Note: the PDK is modified. The flow below ran on IHP SG13G2 with a modified .lib file, in which the cells' delays, pin capacitances and power were randomly rescaled. The results are therefore not those of the original IHP SG13G2. The other PDK files (.lef, .gds, wire RC) are unchanged.

===== config.mk =====
export PLATFORM = ihp-sg13g2
export DESIGN_NAME = serial_add_ctrl_flat
export DESIGN_NICKNAME = d
export VERILOG_FILES = /design/src/rtl/serial_add_ctrl_if.sv /design/src/rtl/serial_add_ctrl.sv /design/src/flat_wrapper.sv
export SDC_FILE = /design/constraint.sdc
export NUM_CORES = 1
export LEC_CHECK = 0
export ABC_AREA = 1
export CAP_MARGIN = 15
export CORE_UTILIZATION = 55
export CTS_CLUSTER_SIZE = 6
export DETAILED_ROUTE_END_ITERATION = 6
export DONT_BUFFER_PORTS = 1
export LIB_FILES = /design/modified/sg13g2_stdcell_typ_1p20V_25C.lib
export PLACE_DENSITY = 0.73
export SYNTH_ARGS = -nofsm -noshare
export SYNTH_HDL_FRONTEND = slang
export SYNTH_SLANG_ARGS = --single-unit

===== constraint.sdc =====
create_clock -name clk -period 0.89 [get_ports clk]
set_input_delay 0 -clock clk [delete_from_list [all_inputs] [get_ports clk]]
set_output_delay 0 -clock clk [all_outputs]
set_load 0.02 [all_outputs]

===== src/rtl/serial_add_ctrl_if.sv =====
// Request/response bundle between a requester and the bit-serial add/subtract controller.
// The requester drives the operands and the start strobe; the controller drives status and results.
interface serial_add_ctrl_if #(
   parameter int WIDTH = 8
);
   logic             start;
   logic             sub;
   logic [WIDTH-1:0] a;
   logic [WIDTH-1:0] b;
   logic             busy;
   logic             done;
   logic [WIDTH-1:0] result;
   logic             c_out;
   logic             overflow;

   modport master (
      output start, sub, a, b,
      input  busy, done, result, c_out, overflow
   );

   modport slave (
      input  start, sub, a, b,
      output busy, done, result, c_out, overflow
   );
endinterface


===== src/rtl/serial_add_ctrl.sv =====
// Bit-serial add/subtract controller: one shared full adder processes the operands LSB
// first, one bit per clock. Subtraction is a + ~b + 1, with the +1 preset into the carry flop.
module full_adder (
   output logic sum,
   output logic c_out,
   input  logic a,
   input  logic b,
   input  logic c_in
);
   assign sum   = a ^ b ^ c_in;
   assign c_out = (a & b) | (c_in & (a ^ b));
endmodule

module serial_add_ctrl #(
   parameter int WIDTH = 8
) (
   input  logic             clk,
   input  logic             reset,
   serial_add_ctrl_if.slave bus
);
   localparam int                CNT_W    = $clog2(WIDTH);
   localparam logic [CNT_W-1:0] LAST_CNT = CNT_W'(WIDTH - 1);
   localparam logic [CNT_W-1:0] MSB_CNT  = CNT_W'(WIDTH - 2);

   typedef enum logic [1:0] {
      IDLE = 2'd0,
      RUN  = 2'd1,
      DONE = 2'd2
   } state_t;

   state_t           state_r;
   state_t           state_next_s;
   logic [CNT_W-1:0] cnt_r;
   logic [WIDTH-1:0] sh_a_r;
   logic [WIDTH-1:0] sh_b_r;
   logic [WIDTH-1:0] sh_s_r;
   logic [WIDTH-1:0] result_r;
   logic             carry_r;
   logic             cin_msb_r;
   logic             c_out_r;
   logic             overflow_r;
   logic             busy_s;
   logic             done_s;
   logic             last_bit_s;
   logic             fa_sum_s;
   logic             fa_c_out_s;

   full_adder u_fa (
      .sum   (fa_sum_s),
      .c_out (fa_c_out_s),
      .a     (sh_a_r[0]),
      .b     (sh_b_r[0]),
      .c_in  (carry_r)
   );

   assign last_bit_s = (cnt_r == LAST_CNT);

   // State register
   always_ff @(posedge clk) begin
      if (reset) begin
         state_r <= IDLE;
      end else begin
         state_r <= state_next_s;
      end
   end

   // Next-state decode; DONE always falls back to IDLE so start cannot queue
   always_comb begin
      state_next_s = IDLE;
      case (state_r)
         IDLE: begin
            if (bus.start) begin
               state_next_s = RUN;
            end else begin
               state_next_s = IDLE;
            end
         end
         RUN: begin
            if (last_bit_s) begin
               state_next_s = DONE;
            end else begin
               state_next_s = RUN;
            end
         end
         DONE:    state_next_s = IDLE;
         default: state_next_s = IDLE;
      endcase
   end

   // Status decode from the registered state only
   always_comb begin
      busy_s = 1'b0;
      done_s = 1'b0;
      case (state_r)
         IDLE: begin
            busy_s = 1'b0;
            done_s = 1'b0;
         end
         RUN: begin
            busy_s = 1'b1;
            done_s = 1'b0;
         end
         DONE: begin
            busy_s = 1'b0;
            done_s = 1'b1;
         end
         default: begin
            busy_s = 1'b0;
            done_s = 1'b0;
         end
      endcase
   end

   // Operand shifters, carry feedback, bit counter and result capture
   always_ff @(posedge clk) begin
      if (reset) begin
         cnt_r      <= '0;
         sh_a_r     <= '0;
         sh_b_r     <= '0;
         sh_s_r     <= '0;
         carry_r    <= 1'b0;
         cin_msb_r  <= 1'b0;
         result_r   <= '0;
         c_out_r    <= 1'b0;
         overflow_r <= 1'b0;
      end else begin
         case (state_r)
            IDLE: begin
               if (bus.start) begin
                  sh_a_r  <= bus.a;
                  sh_b_r  <= bus.sub ? ~bus.b : bus.b;
                  carry_r <= bus.sub;
                  cnt_r   <= '0;
               end
            end
            RUN: begin
               sh_a_r  <= {1'b0, sh_a_r[WIDTH-1:1]};
               sh_b_r  <= {1'b0, sh_b_r[WIDTH-1:1]};
               sh_s_r  <= {fa_sum_s, sh_s_r[WIDTH-1:1]};
               carry_r <= fa_c_out_s;
               cnt_r   <= cnt_r + CNT_W'(1);
               // Carry out of bit WIDTH-2 is the carry into the sign bit
               if (cnt_r == MSB_CNT) begin
                  cin_msb_r <= fa_c_out_s;
               end
               if (last_bit_s) begin
                  result_r   <= {fa_sum_s, sh_s_r[WIDTH-1:1]};
                  c_out_r    <= fa_c_out_s;
                  overflow_r <= cin_msb_r ^ fa_c_out_s;
               end
            end
            DONE: begin
               cnt_r <= '0;
            end
            default: begin
               cnt_r <= '0;
            end
         endcase
      end
   end

   assign bus.busy     = busy_s;
   assign bus.done     = done_s;
   assign bus.result   = result_r;
   assign bus.c_out    = c_out_r;
   assign bus.overflow = overflow_r;
endmodule


===== src/flat_wrapper.sv =====
// flat-port wrapper written by rule: the top's interface ports become plain ports
module serial_add_ctrl_flat 
#(
   parameter int WIDTH = 8
)
  (clk, reset, bus_start, bus_sub, bus_a, bus_b, bus_busy, bus_done, bus_result, bus_c_out, bus_overflow);
  serial_add_ctrl_if #(.WIDTH(WIDTH)) bus_i ();
  input  logic clk;
  input  logic reset;
  input wire logic [$bits(bus_i.start)-1:0] bus_start;
  input wire logic [$bits(bus_i.sub)-1:0] bus_sub;
  input wire logic [$bits(bus_i.a)-1:0] bus_a;
  input wire logic [$bits(bus_i.b)-1:0] bus_b;
  output wire logic [$bits(bus_i.busy)-1:0] bus_busy;
  output wire logic [$bits(bus_i.done)-1:0] bus_done;
  output wire logic [$bits(bus_i.result)-1:0] bus_result;
  output wire logic [$bits(bus_i.c_out)-1:0] bus_c_out;
  output wire logic [$bits(bus_i.overflow)-1:0] bus_overflow;
  assign bus_i.start = bus_start;
  assign bus_i.sub = bus_sub;
  assign bus_i.a = bus_a;
  assign bus_i.b = bus_b;
  assign bus_busy = bus_i.busy;
  assign bus_done = bus_i.done;
  assign bus_result = bus_i.result;
  assign bus_c_out = bus_i.c_out;
  assign bus_overflow = bus_i.overflow;
  serial_add_ctrl #(.WIDTH(WIDTH)) u_core (.clk(clk), .reset(reset), .bus(bus_i));
endmodule

===== ihp-sg13g2_excerpts/config.mk =====
# Excerpt of ihp-sg13g2/config.mk
# The design's config.mk overrides what is set with ?=.
export DONT_USE_CELLS += \
sg13g2_lgcp_1 \
sg13g2_sighold \
sg13g2_slgcp_1 \
sg13g2_dfrbp_2
export MIN_ROUTING_LAYER    ?= Metal2
export MAX_ROUTING_LAYER    ?= Metal5

===== ihp-sg13g2_excerpts/tech.lef =====
# Excerpt of ihp-sg13g2/lef/sg13g2_tech.lef
LAYER Metal2
  TYPE ROUTING ;
  DIRECTION VERTICAL ;
  PITCH 0.48 ;
  WIDTH 0.20 ;
END Metal2
LAYER Metal3
  TYPE ROUTING ;
  DIRECTION HORIZONTAL ;
  PITCH 0.42 ;
  WIDTH 0.20 ;
END Metal3
LAYER Metal4
  TYPE ROUTING ;
  DIRECTION VERTICAL ;
  PITCH 0.48 ;
  WIDTH 0.20 ;
END Metal4
LAYER Metal5
  TYPE ROUTING ;
  DIRECTION HORIZONTAL ;
  PITCH 0.42 ;
  WIDTH 0.20 ;
END Metal5
# Excerpt of ihp-sg13g2/lef/sg13g2_stdcell.lef
SITE CoreSite
  CLASS CORE ;
  SIZE 0.48 BY 3.78 ;
END CoreSite

===== ihp-sg13g2_excerpts/setRC.tcl =====
# Excerpt of ihp-sg13g2/setRC.tcl
# kohm/um and pF/um, for estimates until the routed wires are extracted.
set_layer_rc -layer Metal2 -resistance 2.53519E-03 -capacitance 1.69121E-04
set_layer_rc -layer Metal3 -resistance 1.54329E-03 -capacitance 1.82832E-04
set_layer_rc -layer Metal4 -resistance 6.31424E-04 -capacitance 1.66454E-04
set_layer_rc -layer Metal5 -resistance 6.84051E-04 -capacitance 8.57431E-05
set_wire_rc -signal -resistance 2.07259E-03 -capacitance 1.73072E-04
set_wire_rc -clock -resistance 2.48603E-03 -capacitance 1.44812E-04

===== ihp-sg13g2_excerpts/modified/cells.lib =====
/* modified .lib: these are not the original PDK's values */
/* Excerpt of the modified library that the flow read. Cells: for some kinds of gate, the type with
   the most total area after synthesis of run 1. It also covers part of the worst setup path after
   synthesis of run 1. Delay tables are given for some arcs of that path, cut to the rows and
   columns near its slews and loads. Further tables are examples, with their first few index points
   only. Everything else is left out. */
/* /design/modified/sg13g2_stdcell_typ_1p20V_25C.lib (modified) */
library (sg13g2_stdcell_typ_1p20V_25C) {
  delay_model : table_lookup;
  capacitive_load_unit (1,pf);
  leakage_power_unit : "1pW";
  time_unit : "1ns";
  voltage_unit : "1V";
  nom_voltage : 1.2;
  power_lut_template (POWER_7x7ds1) {
    variable_1 : input_transition_time;
    variable_2 : total_output_net_capacitance;
  }
  lu_table_template (TIMING_DELAY_7x7ds1) {
    variable_1 : input_net_transition;
    variable_2 : total_output_net_capacitance;
  }
  power_lut_template (passive_POWER_7x1ds1) {
    variable_1 : input_transition_time;
  }
  cell (sg13g2_a21oi_1) {
    area : 9.072;
    cell_leakage_power : 152.254;
    pin (Y) {
      direction : "output";
      function : "!((A1*A2)+B1)";
      max_capacitance : 0.3;
      timing () {
        related_pin : "A1";
        timing_sense : negative_unate;
        timing_type : combinational;
        cell_rise (TIMING_DELAY_7x7ds1) {
          index_1 ("0.0186, 0.0966, 0.174");
          index_2 ("0.001, 0.0234");
          values ( \
            "0.0464411, 0.176916", \
            "0.0719213, 0.20905", \
            "0.0858692, 0.236067" \
          );
        }
      }
    }
    pin (A1) {
      direction : "input";
      capacitance : 0.00298378;
    }
    pin (A2) {
      direction : "input";
      capacitance : 0.003019;
    }
    pin (B1) {
      direction : "input";
      capacitance : 0.00284951;
    }
  }
  cell (sg13g2_buf_2) {
    area : 9.072;
    cell_leakage_power : 299.549;
    pin (X) {
      direction : "output";
      function : "A";
      max_capacitance : 0.6;
    }
    pin (A) {
      direction : "input";
      capacitance : 0.0028288;
    }
  }
  cell (sg13g2_buf_8) {
    area : 23.5872;
    pin (X) {
      direction : "output";
      function : "A";
      max_capacitance : 2.4;
      timing () {
        related_pin : "A";
        timing_sense : positive_unate;
        timing_type : combinational;
        cell_rise (TIMING_DELAY_7x7ds1) {
          index_1 ("0.0186, 0.0966");
          index_2 ("0.001, 0.1872");
          values ( \
            "0.0368745, 0.0849493", \
            "0.0618278, 0.110679" \
          );
        }
      }
    }
    pin (A) {
      direction : "input";
      capacitance : 0.00925104;
    }
  }
  cell (sg13g2_dfrbpq_1) {
    area : 48.9888;
    cell_leakage_power : 1031.24;
    pin (Q) {
      direction : "output";
      function : "IQ";
      max_capacitance : 0.3;
      timing () {
        related_pin : "CLK";
        timing_sense : non_unate;
        timing_type : rising_edge;
        cell_fall (TIMING_DELAY_7x7ds1) {
          index_1 ("0.0186, 0.0966");
          index_2 ("0.001, 0.0234");
          values ( \
            "0.149656, 0.202844", \
            "0.186137, 0.239447" \
          );
        }
      }
    }
    pin (CLK) {
      direction : "input";
      capacitance : 0.00301895;
      internal_power () {
        rise_power (passive_POWER_7x1ds1) {
          index_1 ("0.0186, 0.0966, 0.174");
          values ( \
            "0.0110468, 0.0106605, 0.0106869" \
          );
        }
      }
    }
    pin (D) {
      direction : "input";
      capacitance : 0.00154739;
    }
    pin (RESET_B) {
      direction : "input";
      capacitance : 0.00554446;
    }
    ff (IQ,IQN) {
      clear : "RESET_B'";
      clocked_on : "CLK";
      next_state : "D";
    }
  }
  cell (sg13g2_inv_1) {
    area : 5.4432;
    cell_leakage_power : 76.8639;
    pin (Y) {
      direction : "output";
      function : "!(A)";
      max_capacitance : 0.3;
      timing () {
        related_pin : "A";
        timing_sense : negative_unate;
        timing_type : combinational;
        cell_rise (TIMING_DELAY_7x7ds1) {
          index_1 ("0.0186, 0.0966");
          index_2 ("0.001, 0.0234");
          values ( \
            "0.0242663, 0.100178", \
            "0.0470034, 0.150307" \
          );
        }
      }
      internal_power () {
        related_pin : "A";
        rise_power (POWER_7x7ds1) {
          index_1 ("0.0186, 0.0966, 0.174");
          index_2 ("0.001, 0.0234, 0.039");
          values ( \
            "0.00174613, 0.00224541, 0.00223854", \
            "0.00174561, 0.00196748, 0.00205564", \
            "0.00195661, 0.00190342, 0.00195668" \
          );
        }
      }
    }
    pin (A) {
      direction : "input";
      capacitance : 0.00255203;
    }
  }
  cell (sg13g2_inv_4) {
    area : 10.8864;
    pin (Y) {
      direction : "output";
      function : "!(A)";
      max_capacitance : 1.2;
      timing () {
        related_pin : "A";
        timing_sense : negative_unate;
        timing_type : combinational;
        cell_rise (TIMING_DELAY_7x7ds1) {
          index_1 ("0.0186, 0.0966");
          index_2 ("0.001, 0.0936");
          values ( \
            "0.0197178, 0.0996033", \
            "0.0366579, 0.149652" \
          );
        }
      }
    }
    pin (A) {
      direction : "input";
      capacitance : 0.00998678;
    }
  }
  cell (sg13g2_mux2_1) {
    area : 18.144;
    cell_leakage_power : 433.557;
    pin (X) {
      direction : "output";
      function : "(!S*A0)+(S*A1)";
      max_capacitance : 0.3;
      timing () {
        related_pin : "A0";
        timing_sense : positive_unate;
        timing_type : combinational;
        cell_rise (TIMING_DELAY_7x7ds1) {
          index_1 ("0.0186, 0.0966, 0.174");
          index_2 ("0.001, 0.0234, 0.039");
          values ( \
            "0.0505456, 0.0957274, 0.124127", \
            "0.0732667, 0.118661, 0.147123", \
            "0.0887282, 0.134694, 0.163247" \
          );
        }
      }
    }
    pin (A0) {
      direction : "input";
      capacitance : 0.00244688;
    }
    pin (A1) {
      direction : "input";
      capacitance : 0.00253846;
    }
    pin (S) {
      direction : "input";
      capacitance : 0.00444427;
    }
  }
  cell (sg13g2_nand2_1) {
    area : 7.2576;
    cell_leakage_power : 215.301;
    pin (Y) {
      direction : "output";
      function : "!(A*B)";
      max_capacitance : 0.3;
      timing () {
        related_pin : "A";
        timing_sense : negative_unate;
        timing_type : combinational;
        cell_fall (TIMING_DELAY_7x7ds1) {
          index_1 ("0.0186, 0.0966, 0.174");
          index_2 ("0.001, 0.0234, 0.039");
          values ( \
            "0.022009, 0.0906237, 0.137155", \
            "0.0386398, 0.120887, 0.168029", \
            "0.0480141, 0.146875, 0.197239" \
          );
        }
      }
      internal_power () {
        related_pin : "B";
        rise_power (POWER_7x7ds1) {
          index_1 ("0.0186, 0.0966");
          index_2 ("0.001, 0.0234, 0.039");
          values ( \
            "0.00168797, 0.00181564, 0.00179428", \
            "0.00155596, 0.00169785, 0.00170234" \
          );
        }
      }
    }
    pin (A) {
      direction : "input";
      capacitance : 0.00277049;
    }
    pin (B) {
      direction : "input";
      capacitance : 0.002859;
    }
  }
  cell (sg13g2_nand3_1) {
    area : 9.072;
    pin (Y) {
      direction : "output";
      function : "!(A*B*C)";
      max_capacitance : 0.3;
      timing () {
        related_pin : "B";
        timing_sense : negative_unate;
        timing_type : combinational;
        cell_rise (TIMING_DELAY_7x7ds1) {
          index_1 ("0.0186, 0.0966");
          index_2 ("0.001, 0.0234");
          values ( \
            "0.0215622, 0.0679596", \
            "0.0416443, 0.0995888" \
          );
        }
      }
    }
    pin (A) {
      direction : "input";
      capacitance : 0.00276458;
    }
    pin (B) {
      direction : "input";
      capacitance : 0.00288911;
    }
    pin (C) {
      direction : "input";
      capacitance : 0.00286;
    }
  }
  cell (sg13g2_nor2_1) {
    area : 7.2576;
    cell_leakage_power : 168.335;
    pin (Y) {
      direction : "output";
      function : "!(A+B)";
      max_capacitance : 0.3;
      timing () {
        related_pin : "A";
        timing_sense : negative_unate;
        timing_type : combinational;
        cell_rise (TIMING_DELAY_7x7ds1) {
          index_1 ("0.0186, 0.0966, 0.174");
          index_2 ("0.001, 0.0234");
          values ( \
            "0.0423674, 0.174646", \
            "0.0662667, 0.20608", \
            "0.0792527, 0.233508" \
          );
        }
      }
    }
    pin (A) {
      direction : "input";
      capacitance : 0.00304068;
    }
    pin (B) {
      direction : "input";
      capacitance : 0.00291906;
    }
  }
  cell (sg13g2_o21ai_1) {
    area : 9.072;
    cell_leakage_power : 227.952;
    pin (Y) {
      direction : "output";
      function : "!((A1+A2)*B1)";
      max_capacitance : 0.3;
      timing () {
        related_pin : "A1";
        timing_sense : negative_unate;
        timing_type : combinational;
        cell_rise (TIMING_DELAY_7x7ds1) {
          index_1 ("0.0186, 0.0966, 0.174");
          index_2 ("0.001, 0.0234");
          values ( \
            "0.0721888, 0.241517", \
            "0.102976, 0.276515", \
            "0.122995, 0.306466" \
          );
        }
      }
    }
    pin (A1) {
      direction : "input";
      capacitance : 0.0028321;
    }
    pin (A2) {
      direction : "input";
      capacitance : 0.0028061;
    }
    pin (B1) {
      direction : "input";
      capacitance : 0.00269609;
    }
  }
  cell (sg13g2_tiehi) {
    area : 7.2576;
    cell_leakage_power : 149.23;
    pin (L_HI) {
      direction : "output";
      function : "1";
    }
  }
  cell (sg13g2_xor2_1) {
    area : 14.5152;
    cell_leakage_power : 491.613;
    pin (X) {
      direction : "output";
      function : "(A^B)";
      max_capacitance : 0.3;
      timing () {
        related_pin : "A";
        timing_sense : non_unate;
        timing_type : combinational;
        cell_rise (TIMING_DELAY_7x7ds1) {
          index_1 ("0.0186, 0.0966");
          index_2 ("0.001, 0.0234");
          values ( \
            "0.0640116, 0.207827", \
            "0.0952002, 0.243906" \
          );
        }
      }
    }
    pin (A) {
      direction : "input";
      capacitance : 0.00683687;
    }
    pin (B) {
      direction : "input";
      capacitance : 0.00611138;
    }
  }
}

Results with the modified .lib:
Yosys cells after proc, flatten, opt, wreduce, memory -nomap -nowiden:

Cells that the tools add are included.

* flip-flop bits (word level): 41
* latch bits: 0
* bits in writable memories: 0
* bits in read-only memories: 0
* input port bits: 20
* output and inout port bits: 12
* word-level logic and storage cells: 42
* memories kept: 0

* add/sub/neg operators: 1
* multipliers: 0
* div/mod/pow operators: 0
* order comparisons: 0
* equal/unequal tests: 5
* shift-type cells: 0
* multiplexer cells: 14
* bitwise gates (word level): 7
* reductions and logical operators: 5

Operators with widths (count)
* $pmux W8 S2: 2
* $mux W8: 3
* $not A8 Y8: 1
* $eq A3 B3 Y1 const B: 2
* $pmux W3 S2: 1
* $reduce_and A2 Y1: 3
* $mux W1: 4
* $pmux W2 S2: 1
* $add A3 B1 Y3 const B: 1
* $mux W3: 1
* $xor A1 B1 Y1: 3
* $and A1 B1 Y1: 2
* $eq A2 B1 Y1 const B: 1
* $eq A2 B2 Y1 const B: 1
* $logic_not A2 Y1: 1
* $mux W2: 1
* $ne A2 B2 Y1 const B: 1
* $pmux W1 S2: 1
* $reduce_bool A2 Y1: 1
* $or A1 B1 Y1: 1

Logic depth before layout (Yosys ltp):

Gate-level depths: netlist of run 1.

* depth in word-level cells: 4
* mapped depth: 10
* depth with buffers taken out: 9

Modules after synthesis:

From an unflattened synthesis of run 1, not the netlist that was laid out.

* cells, all modules: 317
* area total of the unflattened synthesis: 4091.5 µm²

By module, submodules not included
* serial_add_ctrl: instances 1, cells each 306, area an instance 3991.7 µm², seq. area each 1959.6 µm²
* full_adder: instances 1, cells each 11, area an instance 99.8 µm², seq. area each 0.0 µm²

Worst setup path before layout of run 1:

No wires, ideal clock.

* kind: reg-to-reg
* from: register u_core.state_r[0]
* to: register u_core.sh_b_r[4]
* library setup time: 0.112 ns
* arrival time: 0.585 ns
* required time: 0.778 ns
* setup slack: 0.193 ns
* cell stages (with the launch flop): 9
* path buffers: 1
* period minus slack after synthesis: 0.697 ns
* cells stage by stage: dfrbpq_1 inv_4 nand3_1 nand2_2 buf_8 nand2_1 nand3_1 nand2_1 inv_1

* longest elaborated chain between the ends: 3
* elaborated cells between the ends (all ways): 6
* classes of those cells: eq/ne: 2; mux: 1; reduce/logical: 3

Ends and longest elaborated chain
* from (decl): RTL line serial_add_ctrl.sv:31 `state_t state_r;`
* from (signal assigned): RTL line serial_add_ctrl.sv:63 `state_r <= state_next_s;`
* $eq A2 B1 Y1 or $logic_not A2 Y1 (tied branches): RTL line serial_add_ctrl.sv:127 `case (state_r)`
* $reduce_bool A2 Y1 (no line) or $ne A2 B2 Y1 (tied branches)
* $reduce_and A2 Y1 (no line)
* to (signal assigned): RTL line serial_add_ctrl.sv:131 `sh_b_r <= bus.sub ? ~bus.b : bus.b;`
* to (signal assigned): RTL line serial_add_ctrl.sv:138 `sh_b_r <= {1'b0, sh_b_r[WIDTH-1:1]};`
* to (decl): RTL line serial_add_ctrl.sv:35 `logic [WIDTH-1:0] sh_b_r;`

Parallel ways exist; a longest one is shown, timed or not.
A chain may end at the register's enable or synchronous reset.

Worst setup path after layout of run 1:

* from: register u_core.state_r[0]
* to: register u_core.sh_b_r[6]

Same word-level chain as after synthesis.

Use of the excerpt's cells after synthesis of run 1:

Instances and area
* dfrbpq_1: count 40, area of all instances 1959.6 µm²
* nand2_1: count 75, area of all instances 544.3 µm²
* nand3_1: count 25, area of all instances 226.8 µm²
* inv_1: count 30, area of all instances 163.3 µm²
* o21ai_1: count 17, area of all instances 154.2 µm²
* a21oi_1: count 16, area of all instances 145.2 µm²
* mux2_1: count 7, area of all instances 127.0 µm²
* xor2_1: count 7, area of all instances 101.6 µm²
* buf_2: count 7, area of all instances 63.5 µm²
* inv_4: count 3, area of all instances 32.7 µm²
* nor2_1: count 4, area of all instances 29.0 µm²
* buf_8: count 1, area of all instances 23.6 µm²
* tiehi: count 1, area of all instances 7.3 µm²
* other types (8): count 18, area of all instances 181.4 µm²
* all cells: count 251, area of all instances 3759.4 µm²

Slew, load and delay along the worst setup path after synthesis of run 1:

No wires, ideal clock.

* kind: reg-to-reg
* clock arrival at the launching flip-flop: 0.0000 ns

Arc by arc
* dfrbpq_1: arc CLK -> Q, edge in and out rise -> fall, input slew 0.0000 ns, load capacitance 0.0181 pF, arc delay 0.1816 ns
* inv_4: arc A -> Y, edge in and out fall -> rise, input slew 0.0617 ns, load capacitance 0.0090 pF, arc delay 0.0376 ns
* nand3_1: arc B -> Y, edge in and out rise -> fall, input slew 0.0291 ns, load capacitance 0.0157 pF, arc delay 0.1068 ns
* nand2_2: arc A -> Y, edge in and out fall -> rise, input slew 0.1106 ns, load capacitance 0.0392 pF, arc delay 0.0874 ns
* buf_8: arc A -> X, edge in and out rise -> rise, input slew 0.0739 ns, load capacitance 0.0281 pF, arc delay 0.0616 ns
* nand2_1: arc A -> Y, edge in and out rise -> fall, input slew 0.0197 ns, load capacitance 0.0028 pF, arc delay 0.0277 ns
* nand3_1: arc B -> Y, edge in and out fall -> rise, input slew 0.0219 ns, load capacitance 0.0028 pF, arc delay 0.0262 ns
* nand2_1: arc A -> Y, edge in and out rise -> fall, input slew 0.0240 ns, load capacitance 0.0025 pF, arc delay 0.0278 ns
* inv_1: arc A -> Y, edge in and out fall -> rise, input slew 0.0252 ns, load capacitance 0.0015 pF, arc delay 0.0280 ns

* arrival time: 0.5849 ns
* required time: 0.7781 ns
* setup slack: 0.1932 ns

Results with the modified .lib:
==> qor.csv, run 1 <==
stage;metric;value;unit
run;max cap viols;0;
timing;fin crit period;0.7823;ns
drt;overall via count from detail_route;1627;
yosys;Synth Cell Area;0.003759;mm^2
floorplanning;Top Ports;32;
global_routing;number of global-route vias before repair;1664;
global_routing;first-pass GRT wire length;9446;um
yosys;#FFs+latches synth;40;
layout;most frequent cells in the layout;nand2_1, dfrbpq_1, tiehi, inv_1, nand3_1;
hold_path;HP Class;in2reg;
power;Design Power;0.003487;W
cts;CTS Buffer Depth;2;
global_routing;initial antenna violation count;0;
timing;Fin. Hold Viols;0;
layout;cell area after layout;0.004220;mm^2
global_routing;GRT Overall Usage;6.112;%
timing;worst-margin pin slew;0.2123;ns
yosys;post-synth top area share;52.12;%
timing;fin crit share;87.90;%
critical_path;CP Launch Type;flop;
drt;post-DR vias/cell;5.282;
layout;FILL cells;339;
drt;post-DR wirelength/cell;18.14;um
yosys;yosys warns;1;
placed_design;Cells after DPL;296;
floorplanning;Die W;117.7;um
cts;clock transition at the registers of the reported paths;0.03;ns
critical_path;CP Class;reg2reg;
critical_path;Worst Path Max Fanout;7;
yosys;Netlist cell types;21;
cts;H-Tree Level Count;3;
cts;Worst-Skew Late Latency;0.14;ns
layout;Area Overhead vs Synth;12.26;%
floorplanning;die height;117.7;um
layout;Finished Layout Cells;308;
timing;Slew HR;91.53;%
layout;final net count;330;
status;status;finished, final reports clean;
yosys;Seq/Total Area, Yosys;52.12;%
cts;root buffer cell;buf_4;
cts;Setup Fix Bufs, Post-CTS;0;
timing;total negative slack;0;ns
placed_design;area post-placement;0.004050;mm^2
timing;max-fanout violation count;0;
floorplanning;Tapcells;0;
critical_path;CP Data Required Time;0.92;ns
power;Power Dens Cells;826.1;mW/mm^2
cts;total CTS buffers;9;
floorplanning;Initial Util;57.70;%
timing;RSZ-0062 raised after global routing;no;
drt;TritonRoute pass-1 iters;4;
placed_design;Placer Congestion;0.4706;
layout;ratio of cells with drive above 1 in the final layout;6.494;%
power;Worst VDD drop;7582;uV
timing;# setup viols final;0;
yosys;area leader, netlist;dfrbpq_1;
power;Pleak;382.1;nW
floorplanning;die area;0.01385;mm^2
timing;max frequency;1.278;GHz
drt;Routed Antenna Nets;0;
drt;Total Wirelength;5587;um
placed_design;I/O Buffers;0;
drt;DRC;0;
yosys;Mapped Cells;251;
critical_path;Reg2Reg Setup Slack;0.11;ns
placed_design;post-detail-place hpwl;4309;um
critical_path;Crit path arrival time;0.81;ns
yosys;Synth Area per Inst;14.98;um^2
cts;Num Clock Sinks;40;
critical_path;crit end category;flop;
yosys;dominant cells by area after synthesis;dfrbpq_1, nand2_1, nand3_1;
layout;commonest non-fill, non-tap cell in the layout;nand2_1;
floorplanning;core box area;0.006516;mm^2
floorplanning;FP Rows;21;
global_routing;pin count of the biggest net entering global routing;10;
cts;CTS tree;built;
global_routing;gr ovfl total;0;
timing;fin. max-slew vios;0;
drt;DRT iter0 DRCs;73;
timing;Setup Skew;0.002976;ns
layout;ANT cells;0;
cell families (layout without fill, tap and decap cells):
family | Yosys count | in the layout | share of synthesized area [%]
simple gates | 114 | 114 | 24.03
buf+inv | 47 | 65 | 8.880
flops | 40 | 40 | 52.12
compound gates | 34 | 34 | 8.301
xor+xnor | 8 | 8 | 3.089
mux | 7 | 7 | 3.378
other cells | 1 | 40 | 0.1931
worst max-delay path, stage by stage, from the launching register on:
cell and delay, ns:
dfrbpq_1 0.20, inv_4 0.04, nand3_1 0.14, inv_2 0.14, nand2_1 0.05, nand3_1 0.03, nand2_1 0.03, inv_1 0.04
power breakdown:
part,switching [W],total [W],internal [W]
registers,0.0000305,0.00258,0.00255
logic,0.000170,0.000271,0.000101
clock network,0.000409,0.000636,0.000227
total,0.000610,0.00349,0.00288
per-stage QoR:
step                      util (%)  worst slack (ns)  hold WS, ns
after floorplan                  -            0.1932       0.1300
after global placement       62.16            0.1135      0.05596
after detailed placement     62.16            0.1180      0.05778
after CTS                    64.66           0.09936      0.01866
after global routing         64.77           0.01788      0.01513
final                        64.77            0.1077      0.02429
sequential cells by signal, summed over array words and instances (netlist names):
register,cells
u_core.cin_msb_r,1
u_core.sh_a_r,8
u_core.bus.c_out,1
u_core.bus.result,8
u_core.carry_r,1
u_core.state_r,2
u_core.sh_s_r,7
u_core.cnt_r,3
u_core.sh_b_r,8
u_core.bus.overflow,1
area by class of cell:
class	instances	area (um^2)	share of cell area (%)
Sequential cell	40	1960	46.43
Multi-Input combinational cell	163	1459	34.57
Tie cell	40	290.3	6.879
Inverter	37	225.0	5.331
Timing Repair Buffer	19	156.0	3.697
Clock buffer	9	130.6	3.095
synth_stat cells:
| library cell | instances |
|---|---|
| nand2_1 | 75 |
| buf_1 | 1 |
| nor3_2 | 1 |
| inv_4 | 3 |
| dfrbpq_1 | 40 |
| nand2_2 | 3 |
| buf_2 | 7 |
| mux2_1 | 7 |
| nand3_1 | 25 |
| nor2_1 | 4 |
| nand2b_1 | 6 |
| inv_1 | 30 |
| a21oi_1 | 16 |
| buf_4 | 1 |
| buf_8 | 1 |
| xor2_1 | 7 |
| o21ai_1 | 17 |
| xnor2_1 | 1 |
| inv_2 | 4 |
| a21o_1 | 1 |
| tiehi | 1 |
worst paths after layout:
path	depth (start not counted)	end	startpoint
min	3	u_core.sh_a_r[6]$_SDFFE_PP0P_	bus_a[6]
min reg2reg	2	u_core.sh_a_r[3]$_SDFFE_PP0P_	u_core.sh_a_r[3]$_SDFFE_PP0P_
max reg2reg	7	u_core.sh_b_r[6]$_SDFFE_PP0P_	u_core.state_r[0]$_SDFF_PP0_
max	7	u_core.sh_b_r[6]$_SDFFE_PP0P_	u_core.state_r[0]$_SDFF_PP0_
timing repair:
| action | 4_1_cts | 5_1_grt |
|---|---|---|
| resized for setup | 0 | 0 |
| endpoints found under the setup margin | 0 | 0 |
| endpoints found under the hold margin | 9 | 0 |
| hold buffers | 2 | 0 |
metal layers:
metal   global-route usage [%]  routed length [um]  vias to the layer above
Metal4                       0                  68                        5
Metal1                       -                   -                      893
Metal3                   10.17                2548                       23
Metal5                       0                  14                        -
Metal2                   14.85                2956                      706
(Power assumes the default switching activity.)
==> run 2: changes to the inputs <==
- clock period: 0.89 -> 0.8 ns (I/O delays scaled with it)
Results with the modified .lib:
==> run 2 against run 1 <==
Against the previous run:
- combinational power grew 21%
- register-to-register slack got worse by 0.08 ns
- non-clock buffer count rose by 13
- global-route usage barely moved
- first-iteration DRC count fell by 11%
- clock power rose by 9.7%
- maximum frequency rose by 1.8%
- sequential power up 11%
- wire length grew 5.4%
- via count rose by 0.86%
- final cell count up 4.2%
==> qor.csv, run 2 (synthesis results as in run 1) <==
stage;metric;value;unit;change
floorplanning;core box area;0.006516;mm^2;unchanged
global_routing;first-pass GRT wire length;9532;um;+0.91%
hold_path;HP Class;in2reg;;
power;Psw;0.0006803;W;+12%
timing;max-fanout violation count;0;;unchanged
cts;CTS Buffer Depth;2;;unchanged
placed_design;Cells after DPL;306;;+3.4%
placed_design;I/O Buffers;0;;unchanged
layout;commonest non-fill, non-tap cell in the layout;nand2_1;;
placed_design;Placer Congestion;0.4677;;-0.62%
power;Power Dens Cells;889.5;mW/mm^2;+7.7%
global_routing;gr ovfl total;0;;unchanged
timing;# setup viols final;0;;unchanged
floorplanning;FP Rows;21;;unchanged
power;Sw Share;17.47;%;about the same
timing;Fin. Hold Viols;0;;unchanged
floorplanning;Initial Util;57.70;%;unchanged
cts;H-Tree Level Count;3;;unchanged
critical_path;Crit path arrival time;0.77;ns;-0.04 ns
power;Design Power;0.003894;W;+12%
placed_design;post-detail-place hpwl;4665;um;+8.3%
layout;most frequent cells in the layout;nand2_1, tiehi, dfrbpq_1, inv_1, nand3_1;;
power;Comb power frac;8.4;%;+0.6 points
critical_path;CP Launch Type;flop;;
cts;Num Clock Sinks;40;;unchanged
drt;post-DR wirelength/cell;18.35;um;+1.1%
timing;worst-margin pin slew;0.2250;ns;+0.01269 ns
drt;DRT iter0 DRCs;65;;-11%
timing;RSZ-0062 raised after global routing;yes;;
drt;post-DR vias/cell;5.112;;-3.2%
global_routing;number of global-route vias before repair;1702;;+2.3%
power;register share of total power;73.6;%;-0.4 points
floorplanning;Die W;117.7;um;unchanged
layout;final core utilization;67.20;%;+2.4 points
placed_design;worst slack at placement;0.02935;ns;-0.08862 ns
layout;Finished Layout Cells;321;;+4.2%
critical_path;Worst Path Max Fanout;6;;-1
run;max cap viols;0;;unchanged
floorplanning;die area;0.01385;mm^2;unchanged
drt;TritonRoute pass-1 iters;5;;+1
cts;CTS tree;built;;
cts;total CTS buffers;9;;unchanged
cts;clock transition at the registers of the reported paths;0.03;ns;about the same
timing;max frequency;1.302;GHz;+1.8%
timing;Setup Skew;0.002596;ns;-0.0003800 ns
power;Pleak;357.1;nW;-6.5%
critical_path;CP Class;reg2reg;;
critical_path;crit end category;flop;;
power;Worst VDD drop;8299;uV;+9.5%
cts;root buffer cell;buf_4;;
floorplanning;Top Ports;32;;unchanged
timing;fin crit share;96.03;%;+8.1 points
global_routing;GRT Overall Usage;6.142;%;+0.030 points
power;Clock Power Share;17.9;%;-0.4 points
timing;fin crit period;0.7682;ns;-0.01415 ns
drt;Total Wirelength;5889;um;+5.4%
drt;DRC;0;;unchanged
power;Int Power;0.003214;W;+12%
drt;Routed Antenna Nets;0;;unchanged
drt;overall via count from detail_route;1641;;+0.86%
layout;final net count;343;;+3.9%
timing;Hold WS;0.02587;ns;+0.001579 ns
timing;Slew HR;91.03;%;-0.51 points
layout;FILL cells;347;;+2.4%
global_routing;pin count of the biggest net entering global routing;10;;unchanged
timing;worst setup margin;0.03180;ns;-0.07585 ns
cts;Worst-Skew Late Latency;0.14;ns;about the same
timing;fin. max-slew vios;0;;unchanged
floorplanning;die height;117.7;um;unchanged
status;status;finished, final reports clean;;
global_routing;initial antenna violation count;0;;unchanged
layout;ANT cells;0;;unchanged
layout;ratio of cells with drive above 1 in the final layout;11.53;%;+5.0 points
floorplanning;Tapcells;0;;unchanged
layout;Area Overhead vs Synth;16.46;%;
critical_path;CP Data Required Time;0.81;ns;-0.11 ns
==> run 2: cell types whose count changed in the layout (fill, tap and decap cells not counted), sizes merged <==
| cell | before | now |
|---|---|---|
| buf | 26 | 40 |
| dlygate4sd3 | 2 | 1 |
==> run 2: what timing repair did <==
action | CTS | global route
endpoints found under the hold margin | 9 | 0
hold buffers | 1 | 0
gates resized for setup | 0 | 15
setup buffers | 0 | 4
endpoints found under the setup margin | 0 | 25
==> run 2: area by class of cell <==
cell class	count	area, um^2	area share [%]
Sequential cell	40	1961	44.80
Clock buffer	9	130.6	2.984
Inverter	37	230.4	5.263
Multi-Input combinational cell	163	1481	33.82
Tie cell	40	290.3	6.631
Timing Repair Buffer	32	284.9	6.506
==> run 2: power groups by stage <==
stage | clock network (W) | logic (W) | registers (W)
after global placement | 0 | 0.000297 | 0.00289
after floorplan | 0 | 0.000251 | 0.00288
after detailed placement | 0 | 0.000303 | 0.00289
after global routing | 0.000805 | 0.000377 | 0.00287
after CTS | 0.000726 | 0.000311 | 0.00287
final | 0.000698 | 0.000328 | 0.00287
==> run 2: per-stage QoR <==
| stage | instance area, um^2 | setup TNS [ns] |
|---|---|---|
| final | 4378 | 0 |
| after floorplan | 4042 | 0 |
| after CTS | 4284 | 0 |
| after detailed placement | 4137 | 0 |
| after global routing | 4378 | -0.03214 |
| after global placement | 4137 | 0 |
==> run 2: worst max-delay path, stage by stage (launching register included) <==
cell      delay, ns
dfrbpq_2       0.18
inv_4          0.03
nand2_2        0.07
nor3_2         0.13
nand2_2        0.07
buf_1          0.05
o21ai_1        0.10
==> run 2: per-layer routing <==
layer   wire length (um)  GRT usage, %  up-vias
Metal1                 -             -      914
Metal2              3329         15.43      706
Metal4                41             0        3
Metal3              2508         9.832       18
Metal5                 9             0        -
==> run 2: final timing paths <==
kind,to,cells after the start,slack (ns),start
worst max-delay path,u_core.bus.result[5]$_SDFFE_PP0P_,6,0.03,u_core.state_r[1]$_SDFF_PP0_
worst min-delay path,u_core.sh_a_r[3]$_SDFFE_PP0P_,3,0.03,bus_a[3]
worst max register to register,u_core.bus.result[5]$_SDFFE_PP0P_,6,0.03,u_core.state_r[1]$_SDFF_PP0_
worst min register to register,u_core.sh_a_r[3]$_SDFFE_PP0P_,2,0.28,u_core.sh_a_r[3]$_SDFFE_PP0P_
==> run 3: changes to the inputs <==
- PLACE_DENSITY: 0.73 -> unset
- PLACE_DENSITY_LB_ADDON: unset -> 0.05
- REMOVE_ABC_BUFFERS: unset -> 1
- SYNTH_HIERARCHICAL: unset -> 1
Results with the modified .lib:
==> run 3 against run 2 <==
Against the previous run:
- hold slack got worse by 0.011 ns
- sequential share of layout area decreased by 2.7 points
- wire length increased by 8.5%
- core utilization decreased by 1.8 points
- first-iteration DRC count increased by 31%
- final cell count increased by 19%
- combinational power increased by 7.0%
- clock-buffer cell count unchanged
- sequential power about the same
- maximum frequency increased by 5.3%
==> qor.csv, run 3 <==
stage;metric;value;unit;change
floorplanning;FP Rows;22;;+4.8%
yosys;Synth Cell Area;0.004091;mm^2;+8.8%
cts;CTS tree;built;;
layout;final net count;405;;+18%
cts;H-Tree Level Count;3;;unchanged
status;status;finished, final reports clean;;
yosys;Netlist cell types;18;;-14%
layout;Finished Layout Cells;383;;+19%
power;Pleak;404.0;nW;+13%
cts;Worst-Skew Late Latency;0.14;ns;about the same
floorplanning;Initial Util;57.26;%;-0.44 points
floorplanning;die area;0.01470;mm^2;+6.2%
power;Power Dens Cells;841.4;mW/mm^2;-5.4%
run;max cap viols;0;;unchanged
yosys;area leader, netlist;dfrbpq_1;;
drt;DRC;0;;unchanged
critical_path;Crit path arrival time;0.75;ns;-0.02 ns
timing;# setup viols final;0;;unchanged
timing;Setup Skew;0.003066;ns;+0.0004693 ns
timing;fin crit share;91.22;%;-4.8 points
yosys;dominant cells by area after synthesis;dfrbpq_1, nand2_1, nand3_1;;
drt;Metal3 wire length;2739;um;+9.2%
yosys;Primary FF master, synth;dfrbpq_1;;
yosys;yosys warns;5;;+4
timing;fin. max-slew vios;0;;unchanged
cts;clock transition at the registers of the reported paths;0.03;ns;about the same
placed_design;Placer Congestion;0.4786;;+2.3%
power;Worst VDD drop;5659;uV;-32%
placed_design;I/O Buffers;0;;unchanged
floorplanning;Tapcells;0;;unchanged
floorplanning;Top Ports;32;;unchanged
timing;RSZ-0062 raised after global routing;no;;
drt;DRT iter0 DRCs;85;;+31%
yosys;Seq/Total Area, Yosys;47.89;%;-4.2 points
placed_design;Cells after DPL;371;;+21%
layout;ratio of cells with drive above 1 in the final layout;8.616;%;-2.9 points
layout;most frequent cells in the layout;nand2_1, tiehi, nand3_1, dfrbpq_1, inv_1;;
global_routing;gr ovfl total;0;;unchanged
timing;max-fanout violation count;0;;unchanged
cts;total CTS buffers;9;;unchanged
drt;Routed Antenna Nets;0;;unchanged
timing;worst-margin pin slew;0.2052;ns;-0.01979 ns
critical_path;CP Class;reg2reg;;
drt;top routing layer in use;Metal4;;
layout;cell area after layout;0.004676;mm^2;+6.8%
floorplanning;Die W;121.3;um;+3.0%
cts;Num Clock Sinks;40;;unchanged
critical_path;CP Data Required Time;0.82;ns;about the same
layout;Area Overhead vs Synth;14.28;%;
timing;Slew HR;91.81;%;+0.79 points
drt;overall via count from detail_route;1876;;+14%
placed_design;area post-placement;0.004476;mm^2;+8.2%
drt;TritonRoute pass-1 iters;4;;-1
drt;post-DR wirelength/cell;16.68;um;-9.1%
yosys;Mapped Cells;317;;+26%
global_routing;first-pass GRT wire length;10560;um;+11%
yosys;post-synth top area share;47.89;%;-4.2 points
timing;Fin. Hold Viols;0;;unchanged
placed_design;post-detail-place hpwl;4991;um;+7.0%
timing;fin crit period;0.7298;ns;-0.03845 ns
drt;post-DR vias/cell;4.898;;-4.2%
layout;ANT cells;0;;unchanged
timing;max frequency;1.370;GHz;+5.3%
hold_path;HP Class;in2reg;;
global_routing;GRT Overall Usage;6.439;%;+0.30 points
global_routing;pin count of the biggest net entering global routing;11;;+1
critical_path;Worst Path Max Fanout;7;;+1
floorplanning;die height;121.3;um;+3.0%
layout;FILL cells;407;;+17%
floorplanning;core box area;0.007145;mm^2;+9.7%
critical_path;CP Launch Type;flop;;
cts;root buffer cell;buf_4;;
yosys;#FFs+latches synth;40;;unchanged
layout;commonest non-fill, non-tap cell in the layout;nand2_1;;
cts;Setup Fix Bufs, Post-CTS;0;;unchanged
critical_path;crit end category;flop;;
yosys;Synth Area per Inst;12.91;um^2;-14%
global_routing;initial antenna violation count;0;;unchanged
yosys;top cells by count, synth;nand2_1, dfrbpq_1, nand3_1;;
drt;WL Metal4;127;um;+210%
drt;Total Wirelength;6387;um;+8.5%
global_routing;number of global-route vias before repair;1893;;+11%
drt;Metal2 Wirelength;3519;um;+5.7%
yosys;most frequent cell after synthesis;nand2_1;;
cts;CTS Buffer Depth;2;;unchanged
-- run 3: metrics by stage --
stage | total power [W] | hold slack, ns | setup TNS (ns) | utilization [%] | setup WS, ns
2_1_floorplan | 0.003143 | 0.05184 | -12.91 | - | -0.4874
3_3_place_gp | 0.003234 | 0.05456 | -0.005649 | 62.65 | -0.002227
3_5_place_dp | 0.003243 | 0.05562 | -0.1899 | 62.65 | -0.03500
4_1_cts | 0.003968 | 0.01021 | 0 | 65.24 | 0.01490
5_1_grt | 0.004114 | 0.006126 | 0 | 65.44 | 0.003422
6_report | 0.003934 | 0.01508 | 0 | 65.44 | 0.07025
-- run 3: area by class of cell --
cell class | instances | area [um^2] | share of cell area, %
Sequential cell | 40 | 1967 | 42.06
Multi-Input combinational cell | 221 | 1764 | 37.72
Timing Repair Buffer | 35 | 304.8 | 6.519
Tie cell | 40 | 290.3 | 6.209
Inverter | 38 | 219.5 | 4.695
Clock buffer | 9 | 130.6 | 2.794
-- run 3: worst max-delay path: stages, from the launching register on --
cell	delay (ns)
dfrbpq_2	0.19
inv_2	0.06
buf_2	0.08
buf_2	0.08
nand3_1	0.07
nand2_1	0.04
nor2_1	0.04
nor2_1	0.06
-- run 3: power breakdown --
group,internal [W],switching [W]
Clock,0.000253,0.000444
Sequential,0.00284,0.0000444
Combinational,0.000127,0.000224
-- run 3: final timing paths --
kind	from	end	slack, ns	cells after the start
min	bus_start	u_core/state_r[0]$_SDFF_PP0_	0.02	4
max reg2reg	u_core/state_r[1]$_SDFF_PP0_	u_core/sh_a_r[3]$_SDFFE_PP0P_	0.07	7
min reg2reg	u_core/sh_s_r[5]$_SDFFE_PP0P_	u_core/bus.result[4]$_SDFFE_PP0P_	0.26	2
max	u_core/state_r[1]$_SDFF_PP0_	u_core/sh_a_r[3]$_SDFFE_PP0P_	0.07	7
-- run 3: logic make-up after synthesis --
logic type,after synthesis,share of synthesized area (%)
compound gates,16,3.548
buf+inv,55,9.002
flops,40,47.89
other cells,1,0.1774
simple gates,205,39.38
-- run 3: routing by layer --
metal   track usage, %  vias up
Metal1               -     1093
Metal2           16.45      762
Metal3           10.05       21
Metal5               0        -
Metal4               0        0
-- run 3: what timing repair did --
| action | CTS | global route |
|---|---|---|
| hold buffers | 3 | 0 |
| resized for setup | 2 | 7 |
| hold endpoints to repair | 4 | 0 |
| setup endpoints to repair | 14 | 23 |
